## src/rtl/alu_seq_if.sv

```systemverilog
// Request/result bundle for alu_seq: operation request handshake plus registered outputs.
// Ports: in_valid/in_ready/op/set_flags/a/b (request), result/out_valid/flags/busy (response).
// master drives requests; slave is the ALU side.
interface alu_seq_if #(
    parameter int W = 8
);
    logic         in_valid;
    logic         in_ready;
    logic [3:0]   op;
    logic         set_flags;
    logic [W-1:0] a;
    logic [W-1:0] b;
    logic [W-1:0] result;
    logic         out_valid;
    logic [3:0]   flags;
    logic         busy;

    modport master (
        output in_valid, op, set_flags, a, b,
        input  in_ready, result, out_valid, flags, busy
    );

    modport slave (
        input  in_valid, op, set_flags, a, b,
        output in_ready, result, out_valid, flags, busy
    );
endinterface

```

## src/rtl/alu_seq.sv

```systemverilog
// Registered W-bit ALU with NZCV flag register, shifts/rotates and a shift-add multiplier.
// Latency: single-cycle ops complete at the accepting edge; MUL completes W edges later.
// Backpressure: in_ready low while the multiplier runs or reset is held; ports: clk, rst_n, bus (slave).
module alu_seq #(
    parameter  int W  = 8,
    localparam int SW = $clog2(W)
) (
    input  logic       clk,
    input  logic       rst_n,
    alu_seq_if.slave   bus
);
    localparam logic [3:0] OP_ADD = 4'h0, OP_SUB = 4'h1, OP_RSB = 4'h2, OP_BIC = 4'h3,
                           OP_AND = 4'h4, OP_OR  = 4'h5, OP_XOR = 4'h6, OP_XNR = 4'h7,
                           OP_LSL = 4'h8, OP_LSR = 4'h9, OP_ASR = 4'hA, OP_ROR = 4'hB,
                           OP_MUL = 4'hC, OP_CMP = 4'hD, OP_MOV = 4'hE, OP_MVN = 4'hF;

    localparam logic [SW-1:0] LAST = SW'(W - 1);

    typedef enum logic {IDLE, MUL_RUN} state_t;
    state_t state, state_nxt;

    logic              accept;
    logic [SW-1:0]     sh;
    logic [W:0]        add_w, sub_w, rsb_w, lsl_w, lsr_w;
    logic signed [W:0] asr_w;
    logic [W-1:0]      ror_w;
    logic [W-1:0]      alu_val;
    logic              alu_c, alu_v;
    logic [2*W-1:0]    acc, mcand, mul_sum;
    logic [W-1:0]      mplier;
    logic [SW-1:0]     cnt;
    logic              mul_sf;
    logic              mul_hi_nz;

    // rst_n gates in_ready so the block refuses requests while reset is held.
    assign bus.in_ready = rst_n && (state == IDLE);
    assign bus.busy     = (state == MUL_RUN);
    assign accept       = bus.in_valid && bus.in_ready;
    assign sh           = bus.b[SW-1:0];

    // Extra bit on each shifter catches the last bit shifted out (0 when sh==0).
    assign add_w = {1'b0, bus.a} + {1'b0, bus.b};
    assign sub_w = {1'b0, bus.a} - {1'b0, bus.b};
    assign rsb_w = {1'b0, bus.b} - {1'b0, bus.a};
    assign lsl_w = {1'b0, bus.a} << sh;
    assign lsr_w = {bus.a, 1'b0} >> sh;
    assign asr_w = $signed({bus.a, 1'b0}) >>> sh;
    // Triple copy keeps the rotate correct for any sh < 2W without a modulo.
    assign ror_w = W'({bus.a, bus.a, bus.a} >> sh);

    always_comb begin
        alu_val = '0;
        alu_c   = 1'b0;
        alu_v   = 1'b0;
        case (bus.op)
            OP_ADD: begin
                alu_val = add_w[W-1:0];
                alu_c   = add_w[W];
                alu_v   = (bus.a[W-1] == bus.b[W-1]) && (add_w[W-1] != bus.a[W-1]);
            end
            OP_SUB, OP_CMP: begin
                alu_val = sub_w[W-1:0];
                alu_c   = sub_w[W];
                alu_v   = (bus.a[W-1] != bus.b[W-1]) && (sub_w[W-1] != bus.a[W-1]);
            end
            OP_RSB: begin
                alu_val = rsb_w[W-1:0];
                alu_c   = rsb_w[W];
                alu_v   = (bus.a[W-1] != bus.b[W-1]) && (rsb_w[W-1] != bus.b[W-1]);
            end
            OP_BIC: alu_val = bus.a & ~bus.b;
            OP_AND: alu_val = bus.a & bus.b;
            OP_OR:  alu_val = bus.a | bus.b;
            OP_XOR: alu_val = bus.a ^ bus.b;
            OP_XNR: alu_val = ~(bus.a ^ bus.b);
            OP_LSL: begin
                alu_val = lsl_w[W-1:0];
                alu_c   = lsl_w[W];
            end
            OP_LSR: begin
                alu_val = lsr_w[W:1];
                alu_c   = lsr_w[0];
            end
            OP_ASR: begin
                alu_val = asr_w[W:1];
                alu_c   = asr_w[0];
            end
            OP_ROR: begin
                alu_val = ror_w;
                alu_c   = (sh != '0) && ror_w[W-1];
            end
            OP_MOV: alu_val = bus.b;
            OP_MVN: alu_val = ~bus.b;
            default: ;
        endcase
    end

    assign mul_sum   = acc + (mplier[0] ? mcand : '0);
    assign mul_hi_nz = (mul_sum[2*W-1:W] != '0);

    always_ff @(posedge clk or negedge rst_n) begin
        if (!rst_n) state <= IDLE;
        else        state <= state_nxt;
    end

    always_comb begin
        state_nxt = state;
        case (state)
            IDLE:    if (accept && bus.op == OP_MUL) state_nxt = MUL_RUN;
            MUL_RUN: if (cnt == LAST) state_nxt = IDLE;
            default: state_nxt = IDLE;
        endcase
    end

    always_ff @(posedge clk or negedge rst_n) begin
        if (!rst_n) begin
            bus.result    <= '0;
            bus.out_valid <= 1'b0;
            bus.flags     <= 4'b0000;
            acc           <= '0;
            mcand         <= '0;
            mplier        <= '0;
            cnt           <= '0;
            mul_sf        <= 1'b0;
        end else begin
            bus.out_valid <= 1'b0;
            if (accept) begin
                if (bus.op == OP_MUL) begin
                    // Operands and set_flags are captured so the requester may move on.
                    acc    <= '0;
                    mcand  <= {{W{1'b0}}, bus.a};
                    mplier <= bus.b;
                    cnt    <= '0;
                    mul_sf <= bus.set_flags;
                end else begin
                    bus.out_valid <= 1'b1;
                    if (bus.op != OP_CMP) bus.result <= alu_val;
                    if (bus.set_flags)
                        bus.flags <= {alu_val[W-1], alu_val == '0, alu_c, alu_v};
                end
            end else if (state == MUL_RUN) begin
                acc    <= mul_sum;
                mcand  <= mcand << 1;
                mplier <= mplier >> 1;
                cnt    <= cnt + SW'(1);
                if (cnt == LAST) begin
                    bus.out_valid <= 1'b1;
                    bus.result    <= mul_sum[W-1:0];
                    if (mul_sf)
                        bus.flags <= {mul_sum[W-1], mul_sum[W-1:0] == '0, mul_hi_nz, mul_hi_nz};
                end
            end
        end
    end
endmodule
```

## src/flat_wrapper.sv

```systemverilog
// flat-port wrapper written by rule: the top's interface ports become plain ports
module alu_seq_flat 
#(
    parameter  int W  = 8,
    localparam int SW = $clog2(W)
)
  (clk, rst_n, bus_in_valid, bus_op, bus_set_flags, bus_a, bus_b, bus_in_ready, bus_result, bus_out_valid, bus_flags, bus_busy);
  alu_seq_if #(.W(W)) bus_i ();
  input  logic clk;
  input  logic rst_n;
  input wire logic [$bits(bus_i.in_valid)-1:0] bus_in_valid;
  input wire logic [$bits(bus_i.op)-1:0] bus_op;
  input wire logic [$bits(bus_i.set_flags)-1:0] bus_set_flags;
  input wire logic [$bits(bus_i.a)-1:0] bus_a;
  input wire logic [$bits(bus_i.b)-1:0] bus_b;
  output wire logic [$bits(bus_i.in_ready)-1:0] bus_in_ready;
  output wire logic [$bits(bus_i.result)-1:0] bus_result;
  output wire logic [$bits(bus_i.out_valid)-1:0] bus_out_valid;
  output wire logic [$bits(bus_i.flags)-1:0] bus_flags;
  output wire logic [$bits(bus_i.busy)-1:0] bus_busy;
  assign bus_i.in_valid = bus_in_valid;
  assign bus_i.op = bus_op;
  assign bus_i.set_flags = bus_set_flags;
  assign bus_i.a = bus_a;
  assign bus_i.b = bus_b;
  assign bus_in_ready = bus_i.in_ready;
  assign bus_result = bus_i.result;
  assign bus_out_valid = bus_i.out_valid;
  assign bus_flags = bus_i.flags;
  assign bus_busy = bus_i.busy;
  alu_seq #(.W(W)) u_core (.clk(clk), .rst_n(rst_n), .bus(bus_i));
endmodule
```

## config.mk

```make
export PLATFORM = asap7
export DESIGN_NAME = alu_seq_flat
export DESIGN_NICKNAME = d
export VERILOG_FILES = /design/src/rtl/alu_seq_if.sv /design/src/rtl/alu_seq.sv /design/src/flat_wrapper.sv
export SDC_FILE = /design/constraint.sdc
export NUM_CORES = 1
export LEC_CHECK = 0
export BUFFER_PORTS_ARGS = -buffer_cell BUFx2_ASAP7_75t_R
export CORE_MARGIN = 1.2
export CORE_UTILIZATION = 35
export CORNER = TC
export CTS_BUF_LIST = BUFx4_ASAP7_75t_R
export DETAILED_ROUTE_END_ITERATION = 12
export GPL_ROUTABILITY_DRIVEN = 0
export MAX_ROUTING_LAYER = M5
export PLACE_DENSITY = 0.59
export SLEW_MARGIN = 20
export SYNTH_ARGS = -nofsm -noshare
export SYNTH_HDL_FRONTEND = slang
export SYNTH_SLANG_ARGS = --single-unit
```

## constraint.sdc

```tcl
# times in ps, capacitances in fF
create_clock -name clk -period 1240 [get_ports clk]
set_input_delay 186 -clock clk [delete_from_list [all_inputs] [get_ports clk]]
set_output_delay 186 -clock clk [all_outputs]
set_load 1 [all_outputs]
```

==> metrics.md, run 1 <==
| Metric | Value |
|---|---|
| Area share of the largest cell type after synthesis | 0.2125 |
| Crit path max-delay cell type | NOR2x1_ASAP7_75t_R |
| Count of buffers from port buffering | 38 |
| Core Rows | 63 |
| Number of warnings reported in the yosys synthesis log | 1 |
| Clock period minus worst slack | 602.4 ps |
| P&R area growth vs syn | 4.805% |
| Relative slew margins | 0.2983 |
| Register area share after synthesis | 0.2125 |
| Post-synthesis async set-or-reset flop share | 1.000 |
| Maximum number of pins on one net before global-route repair | 61 |
| CP Capture Type | register |
| Share of cells above drive strength 1 | 0.3932 |
| Final design area excluding fillers | 108.4 um2 |
| Die Wd | between 15 and 20 um |
| Count of routing violations after the opening detailed-route iteration | 274 |
| WL per Instance | about 2.7 um |
| Worst endpoint data arrival time | 647 ps |
| Die area | 383.9 um2 |
| Routed wire length on M4 | 271 um |
| Critical register-to-register path endpoint | u_core.bus.flags[0] |
| Initial Utilization | 0.3554 |
| Startpoint of the most critical hold path | u_core.mplier[1] |
| Number of cells on the worst hold path | 1 |
| Worst-path cell chain | BUFx2 -> BUFx3 -> AND2x2 -> NAND2x1 -> NOR2x1 -> BUFx3 -> NOR2x1 -> AO21x1 -> OA21x2 |
| Total iterations of the first detailed-routing run | 4 |
| Measured slew at the worst slew-check pin | 224.5 ps |
| Cell types occupying the most area after synthesis | DFFASRHQNx1_ASAP7_75t_R (21%), OA211x2_ASAP7_75t_R (6.7%), XNOR2x2_ASAP7_75t_R (6.5%) |
| CTS Hold Bufs | 0 |
| Setup TNS | 0 ps |
| Remaining Overflow, GRT | 0 |
| Number of global-route vias before repair | 7160 |
| Global-route wire length before repair | 4.050 mm |
| Post-synthesis register bit count | 58 |
| Worst-path maximum fanout | 60 |
| Min-delay worst type | reg -> reg |
| Clock latency on the worst-skew pair | around 63 ps |
| Unique masters post-synth | 45 |
| Worst setup SP type | input pin |
| Library cell used as clock root buffer | BUFx4_ASAP7_75t_R |
| Achievable frequency | 1660 MHz |
| Synthesized cell area | 103.5 um2 |
| Synth Instances | 846 |
| Period Utilization, post-route | 0.4858 |
| Setup violators final | 0 |
| Leading cell types in the layout, fill and taps excluded | OR3x1_ASAP7_75t_R (67), INVx1_ASAP7_75t_R (65), OA211x2_ASAP7_75t_R (59) |
| Worst reg-to-reg setup slack | 667 ps |
| CTS tree | built |
| Result of the run | complete, no violations |
| RSZ-0062 raised after global routing | false |
| Post-CTS repair timing setup buffer count | 0 |
| Post-layout nets | 908 |
| Longest individual stage delay on the worst path | 93 ps |
| Routed length on M3 | 1.279 mm |
| Post-route worst hold slack | 56.81 ps |
| Number of resized instances in the post-cts repair step | 0 |
| Total power divided by cell area | 4453 nW/um2 |
| Half-perimeter wire length after placement | 1.973 mm |
| Antenna Diode Count | 0 |
| Post-synth top flop | DFFASRHQNx1_ASAP7_75t_R |
| Total wire length after detailed routing | roughly 2.7 mm |
| Destination of the worst hold path | u_core.mplier[1] |
| Worst EP required | 1285 ps |
| Category of the critical setup timing path | in -> reg |
| Post-Syn Area per Cell | between 0.1 and 0.15 um2 |
| Placed Cells incl. Taps | 995 |
| Total routing usage reported by global routing | 0.1071 |
| Worst Skew | 4.063 ps |
| Num ports | 39 |
| Synth area leader | DFFASRHQNx1_ASAP7_75t_R |
| Total number of vias | 8389 |
| Maximum buffer depth of the clock tree | 2 |
| M2 Wirelength | 1.088 mm |
| Max-slew violation total from the final report | 0 |
| Core area | 291.2 um2 |
| Post-route DRC | 0 |
| Leading cell type in the layout, fill and taps excluded | OR3x1_ASAP7_75t_R |
| Non-Filler Instances | just over 1000 |
| Source of the worst register-to-register timing path | u_core.mplier[0] |
| Antenna viol nets, final | 0 |
| Clock sink count | 58 |
| Post-detailed-placement cell area | 107.0 um2 |
| Die Y-Extent | 19.59 um |
| Via-to-Cell Ratio | around 8.3 |
| Leakage power total | 76.50 nW |
| Clock transition at the register clock pins on the worst setup and hold paths after CTS | 22 ps |
| Worst Reg2Reg Path Length in Cells | 13 |
| Maximum ir drop on the vdd rail | between 1 and 1.5 mV |
| H-tree levels | 3 |
| Final count of hold timing violations | 0 |
| Number of maximum-capacitance constraint violations | 0 |
| Clock buffers created by TritonCTS | 9 |
synth_stat cells, types with 3 or more instances:
library cell              n
AO22x1_ASAP7_75t_R        9
AND3x1_ASAP7_75t_R       20
AOI221x1_ASAP7_75t_R      3
XOR2x2_ASAP7_75t_R       17
OA31x2_ASAP7_75t_R        7
OA21x2_ASAP7_75t_R       38
AOI211x1_ASAP7_75t_R      9
AOI22x1_ASAP7_75t_R       4
NOR2x1_ASAP7_75t_R       29
BUFx3_ASAP7_75t_R         5
OA211x2_ASAP7_75t_R      59
AO221x1_ASAP7_75t_R       9
FAx1_ASAP7_75t_R          4
OAI22x1_ASAP7_75t_R       3
INVx1_ASAP7_75t_R        65
OA22x2_ASAP7_75t_R        5
AND5x1_ASAP7_75t_R        9
NAND3x1_ASAP7_75t_R       4
DFFASRHQNx1_ASAP7_75t_R  58
OA33x2_ASAP7_75t_R        8
OR3x1_ASAP7_75t_R        67
BUFx2_ASAP7_75t_R        69
AOI21x1_ASAP7_75t_R      28
OR2x2_ASAP7_75t_R        47
MAJx2_ASAP7_75t_R        26
OAI21x1_ASAP7_75t_R      35
OR5x1_ASAP7_75t_R         3
NAND2x1_ASAP7_75t_R      37
AO32x1_ASAP7_75t_R        3
OR4x1_ASAP7_75t_R        19
AO21x1_ASAP7_75t_R       50
AND4x1_ASAP7_75t_R       10
AND2x2_ASAP7_75t_R       30
XNOR2x2_ASAP7_75t_R      42
cell type report:
type,instances,area (um2)
clock buffers,9,0.9185
clock inverters,7,0.5540
fillers,1455,182.7
inverters,66,2.901
multi-input cells,644,72.67
flip-flops and latches,58,21.99
well taps,126,3.674
tie cells,58,2.537
repair buffers,43,3.208
logic make-up after synthesis:
logic type                 Yosys count  synth area share
and+or+nand+nor                    278            0.2470
AOI/OAI and AO/OA                  277            0.3230
buffers and inverters              143           0.08482
xor gates and xnor gates            59           0.09145
DFF                                 58            0.2125
adders and majority gates           30           0.04086
other                                1         0.0004227
report_power, final:
group,switching [mW],total (mW),leakage [nW],internal [mW]
registers,0.0416,0.131,10.0,0.0896
clock network,0.0233,0.0387,1.69,0.0154
logic,0.150,0.313,64.8,0.163
sequential cells by signal, indices dropped and copies added (netlist names):
| name | cells |
|---|---|
| u_core.mul_sf | 1 |
| u_core.bus.out_valid | 1 |
| u_core.bus.busy | 1 |
| u_core.mcand | 16 |
| u_core.acc | 16 |
| u_core.bus.flags | 4 |
| u_core.cnt | 3 |
| u_core.mplier | 8 |
| u_core.bus.result | 8 |
worst max-delay path: cells and delay by family:
family	cells	cell delay (ps)
buffers and inverters	3	112
AO/OA/AOI/OAI	2	57
AND/OR/NAND/NOR	4	249
how the worst max path moves through the flow:
stage                           startpoint                   to  slack (ps)  depth (start not counted)
final                                rst_n        u_core.cnt[1]         638                          9
after global routing                 rst_n        u_core.cnt[1]         615                          9
after CTS                            rst_n  u_core.bus.flags[2]         647                          8
after detailed placement             rst_n  u_core.bus.flags[2]         577                          8
after global placement               rst_n        u_core.cnt[1]         583                          9
after floorplan           u_core.mplier[0]  u_core.bus.flags[0]         664                         15
per-stage QoR:
step | setup slack (ps) | util | total power, mW
after floorplan | 664.2 | - | 0.4131
after global placement | 583.0 | 0.3674 | 0.4449
after detailed placement | 577.0 | 0.3674 | 0.4457
after CTS | 646.8 | 0.3724 | 0.4843
after global routing | 614.8 | 0.3724 | 0.5034
final | 637.6 | 0.3724 | 0.4829
routing by layer:
layer | global-route usage | vias to the layer above | part of all wire
M2 | 0.2042 | 4787 | 0.41
M6 | - | 0 | 0
M1 | - | 3054 | -
M3 | 0.1601 | 509 | 0.48
M7 | - | - | 0
M4 | 0.02158 | 39 | 0.10
M5 | 0.01409 | 0 | 0.016
No activity file was read; power rests on OpenSTA's default activity.
==> run 2, diff against run 1 <==
PLACE_DENSITY = 0.6   (was 0.59)
clock period = 530 ps   (was 1240 ps; I/O delays follow)
==> run 2 against run 1 <==
  * Final area grew 1.4%
  * Core utilization grew 0.52 points
  * First-iteration DRC count shrank 6.6%
  * Flip-flop and latch count is the same
  * Critical endpoint is now u_core.bus.flags[0]
  * Largest power group unchanged
  * Register-to-register slack lost 620 ps
  * Via count grew 1.0%
  * Routed wire length shrank 0.15%
  * Sequential share of layout area shrank 0.28 points
  * Setup slack lost 590 ps
  * Count of clock-buffer cells in the layout grew 1
  * Clock power grew 130%
  * Highest routed layer unchanged
==> metrics.md, run 2 (synthesized netlist as in run 1, its figures left out) <==
| Metric | Value |
|---|---|
| P&R area growth vs syn | 6.257% (was 4.805%) |
| Total wire length after detailed routing | 2.680 mm (was 2.684 mm) |
| Category of the critical setup timing path | reg -> reg (was in -> reg) |
| Post-CTS repair timing setup buffer count | 0 (unchanged) |
| Count of buffers from port buffering | 38 (unchanged) |
| Total power divided by cell area | 10330 nW/um2 (was 4453 nW/um2) |
| Num ports | 39 (unchanged) |
| Min-delay worst type | in -> reg (was reg -> reg) |
| Non-Filler Instances | 1028 (was 1011) |
| Setup WS post-layout | 43.36 ps (was 637.6 ps) |
| Clock transition at the register clock pins on the worst setup and hold paths after CTS | 21 ps (was 22 ps) |
| Largest registers in the final layout | u_core.acc: 16 flops, u_core.mcand: 16 flops (unchanged) |
| Sequential Area | 21.99 um2 (unchanged) |
| Total routing usage reported by global routing | 0.1074 (was 0.1071) |
| Number of resized instances in the post-cts repair step | 0 (unchanged) |
| Worst Skew | 4.024 ps (was 4.063 ps) |
| Total iterations of the first detailed-routing run | 4 (unchanged) |
| Initial Utilization | 0.3554 (unchanged) |
| Relative slew margins | 0.3774 (was 0.2983) |
| Post-route DRC | 0 (unchanged) |
| Core Rows | 63 (unchanged) |
| Number of maximum-capacitance constraint violations | 0 (unchanged) |
| Antenna Diode Count | 0 (unchanged) |
| Worst setup SP type | register (was input pin) |
| Number of global-route vias before repair | 7312 (was 7160) |
| Clock buffers created by TritonCTS | 9 (unchanged) |
| Clock period minus worst slack | 486.6 ps |
| Total power consumption of the routed design | 1.136 mW (was 482.9 uW) |
| Library cell used as clock root buffer | BUFx4_ASAP7_75t_R (unchanged) |
| Maximum buffer depth of the clock tree | 2 (unchanged) |
| Post-layout nets | 926 (was 908) |
| Leading cell type in the layout, fill and taps excluded | OR3x1_ASAP7_75t_R (unchanged) |
| Max-slew violation total from the final report | 0 (unchanged) |
| Total number of vias | 8474 (was 8389) |
| Clock sink count | 58 (unchanged) |
| CTS tree | built (unchanged) |
| Half-perimeter wire length after placement | 2.048 mm (was 1.973 mm) |
| Setup TNS | 0 ps (unchanged) |
| Maximum number of pins on one net before global-route repair | 59 (was 61) |
| Layout Utilization | 0.3776 (was 0.3724) |
| Die Wd | 19.59 um (unchanged) |
| Worst-path maximum fanout | 5 (was 60) |
| Global-route wire length before repair | 4.040 mm (was 4.050 mm) |
| Period Utilization, post-route | 0.9182 |
| WL per Instance | 2.607 um (was 2.655 um) |
| Count of routing violations after the opening detailed-route iteration | 256 (was 274) |
| CP Capture Type | register (unchanged) |
| Placed Cells incl. Taps | 1013 (was 995) |
| Die area | 383.9 um2 (unchanged) |
| Worst endpoint data arrival time | 542 ps (was 647 ps) |
| RSZ-0062 raised after global routing | false (unchanged) |
| Remaining Overflow, GRT | 0 (unchanged) |
| Antenna viol nets, final | 0 (unchanged) |
| Setup WS pre-CTS | 47.57 ps (was 577.0 ps) |
| Final count of hold timing violations | 0 (unchanged) |
| Combined area of the multi-input logic cells | 72.67 um2 (unchanged) |
| Setup violators final | 0 (unchanged) |
| Share of cells above drive strength 1 | 0.4047 (was 0.3932) |
| Core area | 291.2 um2 (unchanged) |
| Layout filler cell count | 1469 (was 1455) |
| Measured slew at the worst slew-check pin | 199.2 ps (was 224.5 ps) |
| Clock latency on the worst-skew pair | 64 ps (was 63 ps) |
| Achievable frequency | 2055 MHz |
| Leakage power total | 78.40 nW (was 76.50 nW) |
| Die Y-Extent | 19.59 um (unchanged) |
| Maximum ir drop on the vdd rail | 2.981 mV (was 1.217 mV) |
| Result of the run | complete, no violations (unchanged) |
| Leading cell types in the layout, fill and taps excluded | OR3x1_ASAP7_75t_R (67), INVx1_ASAP7_75t_R (65), OA211x2_ASAP7_75t_R (59) (unchanged) |
| Worst EP required | 585 ps (was 1285 ps) |
| CTS Hold Bufs | 0 (unchanged) |
| Via-to-Cell Ratio | 8.243 (was 8.298) |
| H-tree levels | 3 (unchanged) |
## run 2: routing by layer
layer  global-route usage  vias to the layer above  routed length, um  share of wire
M7                      -                        -                  0              0
M6                      -                        0                  0              0
M5                0.01535                        0                 45          0.017
M4                0.01502                       52                235          0.088
M3                 0.1710                      520               1342           0.50
M2                 0.1974                     4813               1058           0.39
M1                      -                     3089                  -              -
## run 2: layout make-up
cell class | count | area share
multi-input combinational | 644 | 0.6609
sequential | 58 | 0.2000
timing repair buffer | 61 | 0.04350
tap | 126 | 0.03342
inverter | 66 | 0.02639
tie | 58 | 0.02307
clock buffer | 10 | 0.009283
clock inverter | 5 | 0.003448
## run 2: worst max-delay path, stage by stage, from the launching register on
cell and delay, ps:
DFFASRHQNx1_ASAP7_75t_R 73, OR3x1_ASAP7_75t_R 26, INVx1_ASAP7_75t_R 16, FAx1_ASAP7_75t_R 53
NOR2x1_ASAP7_75t_R 25, AO222x2_ASAP7_75t_R 49, OA222x2_ASAP7_75t_R 35, AO22x1_ASAP7_75t_R 32
AO32x1_ASAP7_75t_R 34, XNOR2x2_ASAP7_75t_R 32, AND5x1_ASAP7_75t_R 40, AND5x1_ASAP7_75t_R 48
AOI211x1_ASAP7_75t_R 15
## run 2: path summary, 6_finish.rpt
path	cells past startpoint	endpoint	slack [ps]	from
setup / recovery	12	u_core.bus.flags[0]	43	u_core.mcand[0]
hold / removal	2	u_core.mul_sf	37	bus_set_flags
setup reg to reg	12	u_core.bus.flags[0]	43	u_core.mcand[0]
hold reg to reg	1	u_core.mplier[6]	57	u_core.mplier[6]
max in group asynchronous	2	u_core.mcand[4]	411	rst_n
min in group asynchronous	2	u_core.bus.result[4]	65	rst_n
## run 2: report_power, final
part	total (mW)	switching, mW	internal, mW	leakage, nW
registers	0.307	0.0974	0.210	10.0
clock network	0.0893	0.0519	0.0375	1.60
logic	0.740	0.354	0.385	66.8
## run 2: metrics by stage
step	hold slack (ps)	instance area, um2
3_3_place_gp	56.84	108.5
5_1_grt	33.76	109.9
3_5_place_dp	57.28	108.5
6_report	37.43	109.9
2_1_floorplan	54.75	106.3
4_1_cts	34.75	109.9
